`src/rtl/fetch_queue_ctrl.sv`:
```
// Instruction prefetch sequencer: issues in-order word fetches, pushes {pc, inst}
// into the fetch SyncQueue, and reserves queue space for every live in-flight request.
module fetch_queue_ctrl #(
    parameter logic [31:0] RESET_PC        = 32'h0000_0000,
    parameter int          QUEUE_SIZE      = 32,
    parameter int          MAX_OUTSTANDING = 4
) (
    input  logic        clk,
    input  logic        reset,
    input  logic        redirect_valid,
    input  logic [31:0] redirect_pc,
    input  logic        mem_req_ready,
    output logic        mem_req_valid,
    output logic [31:0] mem_req_addr,
    input  logic        mem_resp_valid,
    input  logic [31:0] mem_resp_data,
    output logic        q_wvalid,
    output logic [63:0] q_wdata,
    output logic        q_kill,
    input  logic        q_rfire
);
    localparam int CW = $clog2(QUEUE_SIZE) + 1;
    localparam int SW = CW + 1;
    localparam logic [SW-1:0] FILL_LIMIT = SW'(QUEUE_SIZE - 2);
    localparam logic [CW-1:0] MAX_O      = CW'(MAX_OUTSTANDING);

    typedef enum logic {IDLE, RUN} state_t;

    state_t        state;
    logic [31:0]   fetch_pc;
    logic [31:0]   resp_pc;
    logic [CW-1:0] o_cnt;
    logic [CW-1:0] s_cnt;
    logic [CW-1:0] occ;

    logic [CW-1:0] live;
    logic [SW-1:0] fill;
    logic          req_fire;
    logic          resp_live;
    logic          resp_stale;
    logic [CW-1:0] o_after_resp;
    logic [CW-1:0] o_next;

    // Handshake: a request transfers on a cycle with mem_req_valid && mem_req_ready;
    // responses come back in issue order and cannot be stalled.
    always_comb begin
        live          = o_cnt - s_cnt;
        fill          = {1'b0, occ} + {1'b0, live};
        mem_req_valid = (state == RUN) && !redirect_valid && (o_cnt < MAX_O) && (fill < FILL_LIMIT);
        mem_req_addr  = fetch_pc;
        req_fire      = mem_req_valid && mem_req_ready;
        resp_live     = mem_resp_valid && !redirect_valid && (s_cnt == '0);
        resp_stale    = mem_resp_valid && !redirect_valid && (s_cnt != '0);
        q_wvalid      = resp_live;
        q_wdata       = {resp_pc, mem_resp_data};
        q_kill        = redirect_valid;
        o_after_resp  = o_cnt - CW'(mem_resp_valid);
        o_next        = o_after_resp + CW'(req_fire);
    end

    always_ff @(posedge clk) begin
        if (reset) begin
            state    <= IDLE;
            fetch_pc <= RESET_PC;
            resp_pc  <= RESET_PC;
            o_cnt    <= '0;
            s_cnt    <= '0;
            occ      <= '0;
        end else begin
            state <= RUN;
            o_cnt <= o_next;
            if (redirect_valid) begin
                // Everything still outstanding after this cycle belongs to the old stream.
                s_cnt    <= o_after_resp;
                occ      <= '0;
                fetch_pc <= redirect_pc & 32'hFFFF_FFFC;
                resp_pc  <= redirect_pc & 32'hFFFF_FFFC;
            end else begin
                s_cnt <= s_cnt - CW'(resp_stale);
                occ   <= occ + CW'(q_wvalid) - CW'(q_rfire);
                if (req_fire)
                    fetch_pc <= fetch_pc + 32'd4;
                if (resp_live)
                    resp_pc <= resp_pc + 32'd4;
            end
        end
    end

    a_counts_ordered: assert property (@(posedge clk) disable iff (reset)
        (s_cnt <= o_cnt) && (o_cnt <= MAX_O));
    a_fill_bound: assert property (@(posedge clk) disable iff (reset)
        fill <= FILL_LIMIT);
    a_push_not_killed: assert property (@(posedge clk) disable iff (reset)
        !(q_wvalid && q_kill));
    a_resp_expected: assert property (@(posedge clk) disable iff (reset)
        !(mem_resp_valid && (o_cnt == '0)));

endmodule

```
`config.mk`:
```
export PLATFORM = ihp-sg13g2
export DESIGN_NAME = fetch_queue_ctrl
export DESIGN_NICKNAME = d
export VERILOG_FILES = /design/src/rtl/fetch_queue_ctrl.sv
export SDC_FILE = /design/constraint.sdc
export NUM_CORES = 1
export LEC_CHECK = 0
export ABC_CLOCK_PERIOD_IN_PS = 4990
export BUFFER_PORTS_ARGS = -buffer_cell sg13g2_buf_2
export CAP_MARGIN = 20
export CORE_ASPECT_RATIO = 0.5
export CORE_MARGIN = 18
export CORE_UTILIZATION = 55
export CTS_BUF_LIST = sg13g2_buf_16
export CTS_CLUSTER_DIAMETER = 150
export DETAILED_ROUTE_END_ITERATION = 10
export PLACE_DENSITY = 0.83
export SYNTH_ARGS = -nofsm -noshare
export SYNTH_HDL_FRONTEND = slang
export SYNTH_SLANG_ARGS = --single-unit
```
`constraint.sdc`:
```
create_clock -name clk -period 4.99 [get_ports clk]
set_input_delay 0 -clock clk [delete_from_list [all_inputs] [get_ports clk]]
set_output_delay 0 -clock clk [all_outputs]
set_load 0.1 [all_outputs]
```
---- Word level (Yosys, flattened, before mapping) ----
Index checks and enable logic that the tools add are counted.
W data, S select, Z words.
operators by class
  add/subtract/negate cells ............... 9
  reduce and logical (&&, ||, !) cells .... 13
  muxes and demuxes ....................... 6
  order comparisons ....................... 2
operators by type and width
  operator                 number
  $mux W32                 4
  $add A32 B3 Y32 const B  2
  $sub A6 B1 Y6            3
  $add A6 B1 Y6            2
  $add A6 B6 Y7            1
  $logic_and A1 B1 Y1      7
  $lt A7 B5 Y1 const B     1
  $logic_not A6 Y1         1
  $lt A6 B3 Y1 const B     1
  $mux W6                  1
  $reduce_bool A6 Y1       1
  $sub A6 B6 Y6            1
  $reduce_bool A2 Y1       2
  $reduce_or A2 Y1         1
  $logic_not A1 Y1         1
  $mux W1                  1
word-level totals
  logic and storage cells ................. 38
  input bits .............................. 70
  output and inout port bits .............. 99
  register bits ........................... 83

---- Logic depth before layout (Yosys ltp) ----
Gate-level depths: netlist of the first run.
  depth in word-level cells ............... 7
  depth in mapped cells ................... 14
  depth with buffers taken out ............ 9

---- Least setup slack after synthesis of the first run ----
No wires, ideal clock.
  kind .................................... flip-flop to flip-flop
  start point ............................. register fetch_pc[2] (netlist: mem_req_addr[2])
  end point ............................... register fetch_pc[26] (netlist: mem_req_addr[26])
  setup slack ............................. 2.849 ns
  clock period less this slack ............ 2.141 ns
  buffers on the path ..................... 3
  data arrival time ....................... 2.003 ns
  required time ........................... 4.851 ns
  setup time .............................. 0.139 ns
  cell stages (with the launch flop) ...... 13
  cells stage by stage .................... dfrbpq_1 > buf_8 > nand3_1 > nor3_2 > and2_1 > buf_2 > and3_1 > and4_1 > and2_1 > and2_1 > buf_4 > nand4_1 > a221oi_1
on the way
  longest elaborated chain between the ends .. 3
RTL lines
  element                 line  source
  start, declared         30    logic [31:0] fetch_pc;
  start signal, assigned  76    fetch_pc <= redirect_pc & 32'hFFFF_FFFC;
  start signal, assigned  82    fetch_pc <= fetch_pc + 32'd4;
  $add A32 B3 Y32         82
  $mux W32                81    if (req_fire)
  $mux W32                72    if (redirect_valid) begin
Every way passes these cells. The select of a mux whose other input is x is not followed.
A chain may end at the register's enable or synchronous reset.

---- Worst setup path in the final report of the first run ----
  start point ............................. register o_cnt[2]
  end point ............................... register fetch_pc[5] (netlist: mem_req_addr[5])
on the way
  longest elaborated chain between the ends .. 6
  elaborated cells between the ends (all ways) .. 8
  those cells by class .................... add/sub (2); order compare (2); reduce/logical (4)
RTL lines
  element                                line  source
  start, declared                        32    logic [CW-1:0] o_cnt;
  start signal, assigned                 71    o_cnt <= o_next;
  $sub A6 B6 Y6                          47    live = o_cnt - s_cnt;
  $add A6 B6 Y7                          48    fill = {1'b0, occ} + {1'b0, live};
  $lt A7 B5 Y1                           49    mem_req_valid = (state == RUN) && !redirect_valid && (o_cnt < MAX_O) && (fill < FILL_LIMIT);
  $logic_and A1 B1 Y1 *                  49
  $logic_and A1 B1 Y1 *                  51    req_fire = mem_req_valid && mem_req_ready;
  $reduce_bool A2 Y1 (no source line) *  -
Mark *: on every way between the ends. The rest lies on a longest branch, timed or not.

==> results.md, run 1 <==
- Syn Std Cell Area: 0.0101 sq mm
- #FFs+latches synth: 79
- Die width: 227 microns
- Fin crit period: 2.92 ns
- Crit Reg-Reg Endpoint: mem_req_addr[5]
- CTS tree: done
- Measured slew at the worst slew-check pin: 0.583 ns
- Crit path DAT: 3.00 ns
- Hold Startpoint: mem_resp_data[21]
- Initial Util: 55.7%
- Drt first pass iters: 5
- CTS clock-pin slew for the worst setup and hold paths: 0.03 ns
- Post-route ant nets: 0
- Max_slew headroom: 76.8%
- Final Setup Violations: 0
- Critical path buffer and inverter count: 4
- Cells along the critical path: buf_1, inv_1, a221oi_1, nor4_1, nor3_2, xnor2_1, nand4_1, nor2_2, buf_1, buf_1, mux2_2, a21oi_2
- Simple logic cell fraction of the synthesized area: 27.6%
- Maximum vdd ir drop: 0.00288 V
- CTS-repair resized insts: 0
- Hold crit path type: in -> out
- Most used cell, CP: buf_1
- Max Cap Violations: 0
- Share of cells above drive strength 1: 17.2%
- Site Rows: 25
- Worst Path Max Fanout: 8
- RSZ-0062 raised after global routing: no
- Static leakage: 0.452 uW
- Reg2reg start: o_cnt[2]
- Layout area overhead: 19.5%
- Most frequent cells in the layout: 98 x buf_2, 79 x dfrbpq_1, 79 x tiehi
- Crit path kind: reg -> reg
- I/O pin total: 169
- DRC viols: 0
- Compound-gate portion of the synthesized area: 13.0%
- Metal2 Track Usage GR: 25.4%
- Total die area: 0.0299 sq mm
- Xor and xnor area share after synthesis: 7.65%
- Remaining Overflow, GRT: 0
- PD cells: 171 mW/mm^2
- H-tree Lvls: 4
- Final weighted congestion in routability-driven placement: 0.506
- Number of port buffers: 98
- Initial antenna violation count: 0
- CP max-delay cell: nand4_1
- Hold Path Stages: 0
- Commonest non-fill, non-tap cell in the layout: buf_2
- Final core utilization: 66.6%
- Diode count: 0
- Largest family of logic cells by synthesized area: simple AND/OR/NAND/NOR gates
- Placed Cells: 828
- Num CTS Buffers: 17
- Type of element capturing the critical path: flop
- CTS Sinks: 79
- Yosys cell types: 36
- Slowest Stage Delay on Critical Path: 0.52 ns
- DIE HEIGHT: 132 microns
- Top delay family on crit path: simple AND/OR/NAND/NOR gates
- Failing checks: fanout limit
- Worst Skew: 0.00736 ns
- Busiest metal layer after global routing: Metal2
- Critical Path Source Type: flop
- Metal3 GRT Util: 14.2%
- Post-route insts no fill: 859
- Routed WL per cell: 25.5 microns
- Clock buffer depth: 2
- Post-route clock period utilization: 58.4%
- Post-synthesis sequential area ratio: 38.5%
- Multiplexer share of the synthesized area: 3.99%
- Syn avg cell area: 14.5 sq um
- FF-to-FF path depth: 12
- Max-fanout violation count: 1
- # Taps: 0
- Final hold violation count: 0
- First-pass GRT wire length: 34100 microns
- Hold worst-path end: q_wdata[21]
- Vias in the first global route: 5151
- Largest net degree at the start of global routing: 17
- Synth Instances: 694
- Via count: 5232
- Post-CTS Hold Buffers: 13
- Clock Latency Late Sink: 0.21 ns
- Nets: 930
- Ys Warns: 1
- Worst path required time: 5.08 ns
- Post-CTS Setup Bufs: 0
- Final WL: 21900 microns
- Result of the run: finished with violations
- Iter 0 DRT Violations: 423
- R2R setup slack: 2.07 ns
- DPL Wire Length: 16900 microns
- Vias per cell: 6.09
- Total GRT Usage: 9.70%
- CORE AREA: 0.0181 sq mm
- Fmax: 343 MHz
- Setup_tns: 0 ns
- Metal4 GRT Util: 0.532%
- Root Buffer: buf_16
- Final slew viol count: 0
==> state kept, by name (all words and copies together) (netlist names) <==
signal	flops
resp_pc	30
o_cnt	6
state	1
mem_req_addr	30
occ	6
s_cnt	6
==> report_power, final <==
group	total [uW]	internal (uW)	switching, uW
Sequential	957	917	40.2
Combinational	399	129	271
Clock	702	491	210
==> worst reg2reg max path, stage delays in order, from the launching register on <==
cell      delay (ns)
dfrbpq_1        0.23
buf_1           0.20
inv_1           0.14
a221oi_1        0.27
nor4_1          0.14
nor3_2          0.13
xnor2_1         0.15
nand4_1         0.52
nor2_2          0.31
buf_1           0.20
buf_1           0.21
mux2_2          0.23
a21oi_2         0.06
==> how the worst max path moves through the flow <==
| stage | endpoint | start | slack, ns | depth (start not counted) |
|---|---|---|---|---|
| floorplan | mem_req_addr[26] | mem_req_addr[2] | 2.85 | 12 |
| global placement | mem_req_addr[3] | o_cnt[2] | 2.25 | 12 |
| detailed placement | mem_req_addr[5] | o_cnt[2] | 2.15 | 12 |
| CTS | mem_req_addr[5] | o_cnt[2] | 2.13 | 12 |
| global route | mem_req_addr[5] | o_cnt[2] | 1.87 | 12 |
| finish | mem_req_addr[5] | o_cnt[2] | 2.07 | 12 |
==> metrics by stage <==
stage | power, uW | cell area [sq um] | worst slack [ns] | hold slack [ns]
final | 2060 | 12000 | 2.07 | 0.0000817
after global routing | 2120 | 12000 | 1.87 | 0.000671
after CTS | 2060 | 12000 | 2.13 | 0.000416
after detailed placement | 1350 | 11000 | 2.15 | 0.000416
after global placement | 1340 | 11000 | 2.25 | 0.000416
after floorplan | 1330 | 10700 | 2.85 | 0.110
==> final cells by class <==
| class | count | area, sq um |
|---|---|---|
| clock inverters | 1 | 5.44 |
| clock buffers | 17 | 771 |
| fillers | 889 | 6030 |
| inverters | 18 | 98.0 |
| flip-flops and latches | 79 | 3870 |
| tie cells | 83 | 602 |
| multi-input cells | 507 | 5260 |
| repair buffers | 154 | 1410 |
==> routing by layer <==
layer | wire length [microns] | up-vias | share of wire, %
Metal5 | 0 | - | 0
Metal2 | 11900 | 2371 | 54
Metal4 | 1200 | 0 | 5.5
Metal1 | - | 2646 | -
Metal3 | 8860 | 215 | 40
==> synth_stat cells <==
master	instances	share of area (%)
mux2_2	11	2.2
nand4_1	13	1.4
buf_1	67	4.8
nand2b_1	23	2.1
nand3_1	26	2.3
xnor2_1	33	4.8
tiehi	1	0.072
buf_2	8	0.72
nor2b_2	1	0.13
nor4_2	1	0.22
a21o_1	3	0.38
xor2_1	20	2.9
a21oi_1	45	4.1
nor2_2	2	0.22
nor3_1	24	2.2
a221oi_1	11	1.6
or2_1	7	0.63
nand3b_1	2	0.25
nor4_1	11	1.2
and3_1	10	1.3
tielo	1	0.072
nor3_2	3	0.49
or4_1	1	0.14
o21ai_1	33	3.0
mux2_1	10	1.8
a21oi_2	15	2.2
inv_1	18	0.97
nor2b_1	15	1.4
buf_4	5	0.72
a22oi_1	17	1.8
dfrbpq_1	79	38
nor2_1	62	4.5
and4_1	13	1.9
buf_8	8	1.9
nand2_1	63	4.5
and2_1	32	2.9
==> logic make-up (layout without fill, tap and decap cells) <==
kind of cell,Yosys count,count (layout)
and+or+nand+nor,309,309
AOI/OAI and AO/OA,124,124
buffers and inverters,106,190
DFF,79,79
xor gates and xnor gates,53,53
muxes,21,21
other,2,83
No activity file was read; power rests on OpenSTA's default activity.
==> run 2: changes to the inputs <==
ABC_CLOCK_PERIOD_IN_PS = 2800   (was 4990)
clock period = 2.8 ns   (was 4.99 ns; I/O delays follow)
==> run 2 against run 1 <==
The run still ends with fanout limit unresolved. Total power rose by 78%. Global-route usage fell by 0.10 points. Maximum frequency rose by 20%. Worst hold slack did not move. Non-clock buffer count rose by 2. Utilization rose by 0.13 points. Cell count rose by 0.23%. Critical path type unchanged. Largest power group unchanged.
==> results.md, run 2 (same netlist as run 1, synthesis figures left out) <==
- Result of the run: finished with violations (unchanged)
- Failing checks: fanout limit (unchanged)
- WL Metal2: 11700 microns (was 11900 microns)
- DIE HEIGHT: 132 microns (unchanged)
- CORE AREA: 0.0181 sq mm (unchanged)
- Worst path required time: 2.89 ns (was 5.08 ns)
- Routed WL per cell: 25.0 microns (was 25.5 microns)
- Post-route ant nets: 0 (unchanged)
- Num CTS Buffers: 17 (unchanged)
- Placed Cells: 829 (was 828)
- Initial antenna violation count: 0 (unchanged)
- Pre-CTS setup slack: 0.458 ns (was 2.15 ns)
- I/O pin total: 169 (unchanged)
- Max Cap Violations: 0 (unchanged)
- Via count: 5222 (was 5232)
- Post-CTS Hold Buffers: 13 (unchanged)
- CTS clock-pin slew for the worst setup and hold paths: 0.03 ns (about the same)
- Max_slew headroom: 83.4% (was 76.8%)
- CP max-delay cell: nor4_1 (was nand4_1)
- Total GRT Usage: 9.60% (was 9.70%)
- Vias per cell: 6.07 (was 6.09)
- DR WL Metal4: 990 microns (was 1200 microns)
- Clock buffer depth: 2 (unchanged)
- Critical Path Source Type: flop (unchanged)
- Root Buffer: buf_16 (unchanged)
- Largest net degree at the start of global routing: 17 (unchanged)
- CTS Sinks: 79 (unchanged)
- Fmax: 413 MHz (was 343 MHz)
- Drt first pass iters: 4 (was 5)
- Post-CTS Setup Bufs: 0 (unchanged)
- Crit path DAT: 2.51 ns (was 3.00 ns)
- Vias in the first global route: 5074 (was 5151)
- # Taps: 0 (unchanged)
- Share of cells above drive strength 1: 17.2% (about the same)
- Number of port buffers: 98 (unchanged)
- Fin crit period: 2.42 ns (was 2.92 ns)
- Final weighted congestion in routability-driven placement: 0.506 (about the same)
- First-pass GRT wire length: 33600 microns (was 34100 microns)
- Metal3 WL post-DR: 8900 microns (was 8860 microns)
- CTS tree: done (unchanged)
- PD cells: 304 mW/mm^2 (was 171 mW/mm^2)
- Worst Path Max Fanout: 8 (unchanged)
- Die width: 227 microns (unchanged)
- DR top layer: Metal4 (unchanged)
- Critical path buffer and inverter count: 2 (was 4)
- Remaining Overflow, GRT: 0 (unchanged)
- H-tree Lvls: 4 (unchanged)
- Max-fanout violation count: 1 (unchanged)
- Crit path kind: reg -> reg (unchanged)
- Top delay family on crit path: simple AND/OR/NAND/NOR gates (unchanged)
- Total die area: 0.0299 sq mm (unchanged)
- Cells along the critical path: buf_1, xnor2_1, a21oi_1, nor4_1, nor4_1, a21oi_2, nand4_1, nor2_2, buf_1, mux2_2, a21oi_2 (was buf_1, inv_1, a221oi_1, nor4_1, nor3_2, xnor2_1, nand4_1, nor2_2, buf_1, buf_1, mux2_2, a21oi_2)
- Diode count: 0 (unchanged)
- Post-route insts no fill: 861 (was 859)
- Most frequent cells in the layout: 98 x buf_2, 79 x dfrbpq_1, 79 x tiehi (unchanged)
- DRC viols: 0 (unchanged)
- DPL Wire Length: 16800 microns (was 16900 microns)
- Layout area overhead: 19.7% (was 19.5%)
- Final hold violation count: 0 (unchanged)
- Clock Latency Late Sink: 0.22 ns (was 0.21 ns)
- Final WL: 21500 microns (was 21900 microns)
- Nets: 932 (was 930)
- Final Setup Violations: 0 (unchanged)
- Site Rows: 25 (unchanged)
- Fin Hold WS: 0.0000817 ns (unchanged)
- Measured slew at the worst slew-check pin: 0.417 ns (was 0.583 ns)
- Static leakage: 0.449 uW (was 0.452 uW)
- RSZ-0062 raised after global routing: no (unchanged)
- Initial Util: 55.7% (unchanged)
- Setup WS post-layout: 0.379 ns (was 2.07 ns)
- CTS-repair resized insts: 0 (unchanged)
- Slowest Stage Delay on Critical Path: 0.26 ns (was 0.52 ns)
- Post-route clock period utilization: 86.5% (was 58.4%)
- Commonest non-fill, non-tap cell in the layout: buf_2 (unchanged)
- Type of element capturing the critical path: flop (unchanged)
- Worst Skew: 0.00774 ns (was 0.00736 ns)
- Setup_tns: 0 ns (unchanged)
- Hold crit path type: in -> out (unchanged)
- Final slew viol count: 0 (unchanged)
- Maximum vdd ir drop: 0.00606 V (was 0.00288 V)
- Iter 0 DRT Violations: 351 (was 423)
-- run 2: changes by cell type in the layout (fill, tap and decap cells not counted), sizes merged --
cell,change
buf,+1
dlygate4sd3,+1
-- run 2: final timing paths --
check                          from         endpoint  slack (ns)  cells after the start
setup / recovery           s_cnt[1]  mem_req_addr[9]        0.38                     11
hold / removal    mem_resp_data[21]      q_wdata[21]     0.00008                      0
setup reg to reg           s_cnt[1]  mem_req_addr[9]        0.38                     11
hold reg to reg              occ[5]           occ[5]        0.33                      2
-- run 2: through the flow --
stage                     util, %  power [uW]  instance area, sq um
final                        66.7        3660                 12000
after detailed placement     61.1        2400                 11000
after global placement       61.1        2390                 11000
after CTS                    66.6        3660                 12000
after global routing         66.7        3790                 12000
after floorplan                 -        2360                 10700
-- run 2: power by group --
group | total, uW | internal (uW) | switching [uW]
Combinational | 713 | 230 | 483
Clock | 1240 | 875 | 368
Sequential | 1710 | 1630 | 71.4
Total | 3660 | 2740 | 922
-- run 2: final cells by class --
type                       instances  area (sq um)
timing repair buffer             156          1440
clock buffer                      17           771
inverter                          18          98.0
sequential                        79          3870
multi-input combinational        507          5260
clock inverter                     1          5.44
fill                             900          6010
tie                               83           602
-- run 2: per-layer routing --
metal | up-vias | global-route usage, %
Metal2 | 2381 | 24.8
Metal5 | - | 0
Metal3 | 194 | 14.5
Metal1 | 2647 | -
Metal4 | 0 | 0.355
==> run 3: changes to the inputs <==
ABC_AREA = 1   (was default)
ABC_CLOCK_PERIOD_IN_PS = 3100   (was 2800)
PLACE_DENSITY = 0.84   (was 0.83)
clock period = 3.1 ns   (was 2.8 ns; I/O delays follow)
==> run 3 against run 2 <==
Global-route usage fell by 0.32 points. Combinational power fell by 19%. Sequential power fell by 9.9%. Cell count rose by 2.3%. Clock power fell by 9.7%. Maximum frequency fell by 14%. The flow still finishes with violations (fanout limit). Via count fell by 5.7%. Sequential share of layout area rose by 1.8 points. Synthesized cell count rose by 1.2%. Setup slack got worse by 0.11 ns. Clock skew rose by 0.0013 ns. Area after synthesis fell by 8.0%.
==> results.md, run 3 <==
- Via count: 4926 (was 5222)
- Iter 0 DRT Violations: 317 (was 351)
- Synth Instances: 702 (was 694)
- Slowest Stage Delay on Critical Path: 0.24 ns (was 0.26 ns)
- Number of port buffers: 98 (unchanged)
- CTS-repair resized insts: 0 (unchanged)
- DR WL Metal4: 937 microns (was 990 microns)
- Fin crit period: 2.83 ns (was 2.42 ns)
- Final hold violation count: 0 (unchanged)
- Site Rows: 24 (was 25)
- Remaining Overflow, GRT: 0 (unchanged)
- Vias per cell: 5.59 (was 6.07)
- Static leakage: 0.395 uW (was 0.449 uW)
- Placed Cells: 852 (was 829)
- Critical Path Source Type: flop (unchanged)
- Worst Path Max Fanout: 5 (was 8)
- Clock buffer depth: 2 (unchanged)
- Worst Skew: 0.00904 ns (was 0.00774 ns)
- Syn Std Cell Area: 0.00926 sq mm (was 0.0101 sq mm)
- Setup WS post-layout: 0.270 ns (was 0.379 ns)
- WL Metal2: 10700 microns (was 11700 microns)
- Clock Latency Late Sink: 0.22 ns (about the same)
- DRC viols: 0 (unchanged)
- CP max-delay cell: dfrbpq_1 (was nor4_1)
- Measured slew at the worst slew-check pin: 0.259 ns (was 0.417 ns)
- H-tree Lvls: 4 (unchanged)
- Largest net degree at the start of global routing: 17 (unchanged)
- CTS clock-pin slew for the worst setup and hold paths: 0.02 ns (was 0.03 ns)
- CORE AREA: 0.0166 sq mm (was 0.0181 sq mm)
- Post-route insts no fill: 881 (was 861)
- I/O pin total: 169 (unchanged)
- Num CTS Buffers: 17 (unchanged)
- Initial antenna violation count: 0 (unchanged)
- Type of element capturing the critical path: flop (unchanged)
- Crit path DAT: 2.92 ns (was 2.51 ns)
- Vias in the first global route: 4838 (was 5074)
- Cells along the critical path: nand2_2, nor3_2, nand4_1, nor3_2, nand4_1, nor3_2, nand4_1, buf_2, nor3_2, nand3_1, nor3_2, nand3_1, nor2_2, nand3_1, nand2_2, nand2_2, nand2_2, a21oi_2 (was buf_1, xnor2_1, a21oi_1, nor4_1, nor4_1, a21oi_2, nand4_1, nor2_2, buf_1, mux2_2, a21oi_2)
- Synth top area share: 41.8% (was 38.5%)
- Most used cell, CP: nor3_2
- PD cells: 284 mW/mm^2 (was 304 mW/mm^2)
- Share of cells above drive strength 1: 15.6% (was 17.2%)
- DR top layer: Metal5 (was Metal4)
- Final slew viol count: 0 (unchanged)
- DPL Wire Length: 15200 microns (was 16800 microns)
- Post-route clock period utilization: 91.3% (was 86.5%)
- Initial Util: 55.8% (was 55.7%)
- Final weighted congestion in routability-driven placement: 0.514 (was 0.506)
- Final WL: 19400 microns (was 21500 microns)
- RSZ-0062 raised after global routing: no (unchanged)
- Metal3 WL post-DR: 7680 microns (was 8900 microns)
- #FFs+latches synth: 79 (unchanged)
- Layout area overhead: 23.1% (was 19.7%)
- Total die area: 0.0280 sq mm (was 0.0299 sq mm)
- Total GRT Usage: 9.28% (was 9.60%)
- Post-place instance area: 0.0105 sq mm (was 0.0110 sq mm)
- Hold crit path type: in -> out (unchanged)
- Final Setup Violations: 0 (unchanged)
- Die width: 219 microns (was 227 microns)
- Setup_tns: 0 ns (unchanged)
- Syn avg cell area: 13.2 sq um (was 14.5 sq um)
- Maximum vdd ir drop: 0.00487 V (was 0.00606 V)
- Most numerous cell in the Yosys netlist: a21oi_1 (was dfrbpq_1)
- Root Buffer: buf_16 (unchanged)
- Fmax: 353 MHz (was 413 MHz)
- CTS Sinks: 79 (unchanged)
- Drt first pass iters: 4 (unchanged)
- Ys Warns: 1 (unchanged)
- Post-synthesis sequential area ratio: 41.8% (was 38.5%)
- Post-route ant nets: 0 (unchanged)
- Most frequent cells in the layout: 112 x a21oi_1, 101 x inv_1, 100 x buf_2 (was 98 x buf_2, 79 x dfrbpq_1, 79 x tiehi)
- CTS tree: done (unchanged)
- Worst path required time: 3.19 ns (was 2.89 ns)
- Most used flip-flop cell after synthesis: dfrbpq_1 (unchanged)
- Area contributors post-synth: dfrbpq_1 42%, a21oi_1 11%, nand2_1 6.9% (was dfrbpq_1 38%, buf_1 4.8%, xnor2_1 4.8%)
- Yosys cell types: 33 (was 36)
- # Taps: 0 (unchanged)
- Max-fanout violation count: 1 (unchanged)
- Commonest non-fill, non-tap cell in the layout: a21oi_1 (was buf_2)
- Max Cap Violations: 0 (unchanged)
- Result of the run: finished with violations (unchanged)
- Routed WL per cell: 22.0 microns (was 25.0 microns)
- DIE HEIGHT: 128 microns (was 132 microns)
- Synth top cells by count: 112 x a21oi_1, 100 x inv_1, 88 x nand2_1, 79 x dfrbpq_1, 59 x buf_1 (was 79 x dfrbpq_1, 67 x buf_1, 63 x nand2_1, 62 x nor2_1, 45 x a21oi_1)
- Diode count: 0 (unchanged)
- Failing checks: fanout limit (unchanged)
- R2R setup slack: 0.27 ns (was 0.38 ns)
- Design Area, Final: 0.0114 sq mm (was 0.0120 sq mm)
- Max_slew headroom: 89.7% (was 83.4%)
- Crit path kind: reg -> reg (unchanged)
- First-pass GRT wire length: 30200 microns (was 33600 microns)
- Cell taking the most area after synthesis: dfrbpq_1 (unchanged)
- Nets: 952 (was 932)
- Pre-CTS setup slack: 0.340 ns (was 0.458 ns)
[run 3: per-stage QoR]
stage | power, uW | hold WS [ns] | utilization (%)
detailed placement | 2110 | 0.000398 | 63.1
global route | 3350 | 0.000744 | 68.7
CTS | 3250 | 0.000398 | 68.5
global placement | 2090 | 0.000398 | 63.1
finish | 3240 | 0.0000817 | 68.7
floorplan | 2070 | 0.110 | -
[run 3: logic make-up (layout without fill, tap and decap cells)]
logic type	count (synthesis)	after routing	share of synthesized area, %
xor gates and xnor gates	35	35	5.49
buffers and inverters	165	263	11.7
other	2	83	0.157
and+or+nand+nor	264	264	24.6
AOI/OAI and AO/OA	157	157	16.3
DFF	79	79	41.8
[run 3: layer usage]
metal   up-vias  GRT usage, %
Metal4        2         0.509
Metal5        -             0
Metal1     2599             -
Metal2     2165          25.1
Metal3      160          13.2
[run 3: layout make-up]
class	instances	area, sq um
fill	805	5200
sequential	79	3870
tie	83	602
multi-input combinational	456	4290
timing repair buffer	144	1300
clock inverter	1	5.44
clock buffer	17	771
inverter	101	552
[run 3: final timing paths]
path / endpoint / startpoint / cells after the start
max: mem_req_addr[31] / mem_req_addr[2] / 18
min: q_wdata[17] / mem_resp_data[17] / 0
max reg2reg: mem_req_addr[31] / mem_req_addr[2] / 18
min reg2reg: occ[5] / occ[5] / 2
[run 3: power breakdown]
| group | internal [uW] | switching, uW |
|---|---|---|
| clock network | 791 | 332 |
| registers | 1480 | 57.1 |
| logic | 171 | 406 |
| total | 2440 | 795 |
[run 3: what timing repair did]
action                                 4_1_cts  5_1_grt
setup buffers                                0        3
setup endpoints to repair                    0        3
endpoints found under the hold margin        8        0
hold buffers                                 8        0
[run 3: worst max-delay path: cells and delay by family (launching register included)]
family,cells,cell delay (ns)
buffers and inverters,1,0.12
DFF,1,0.24
AOI/OAI and AO/OA,1,0.05
and+or+nand+nor,16,2.30
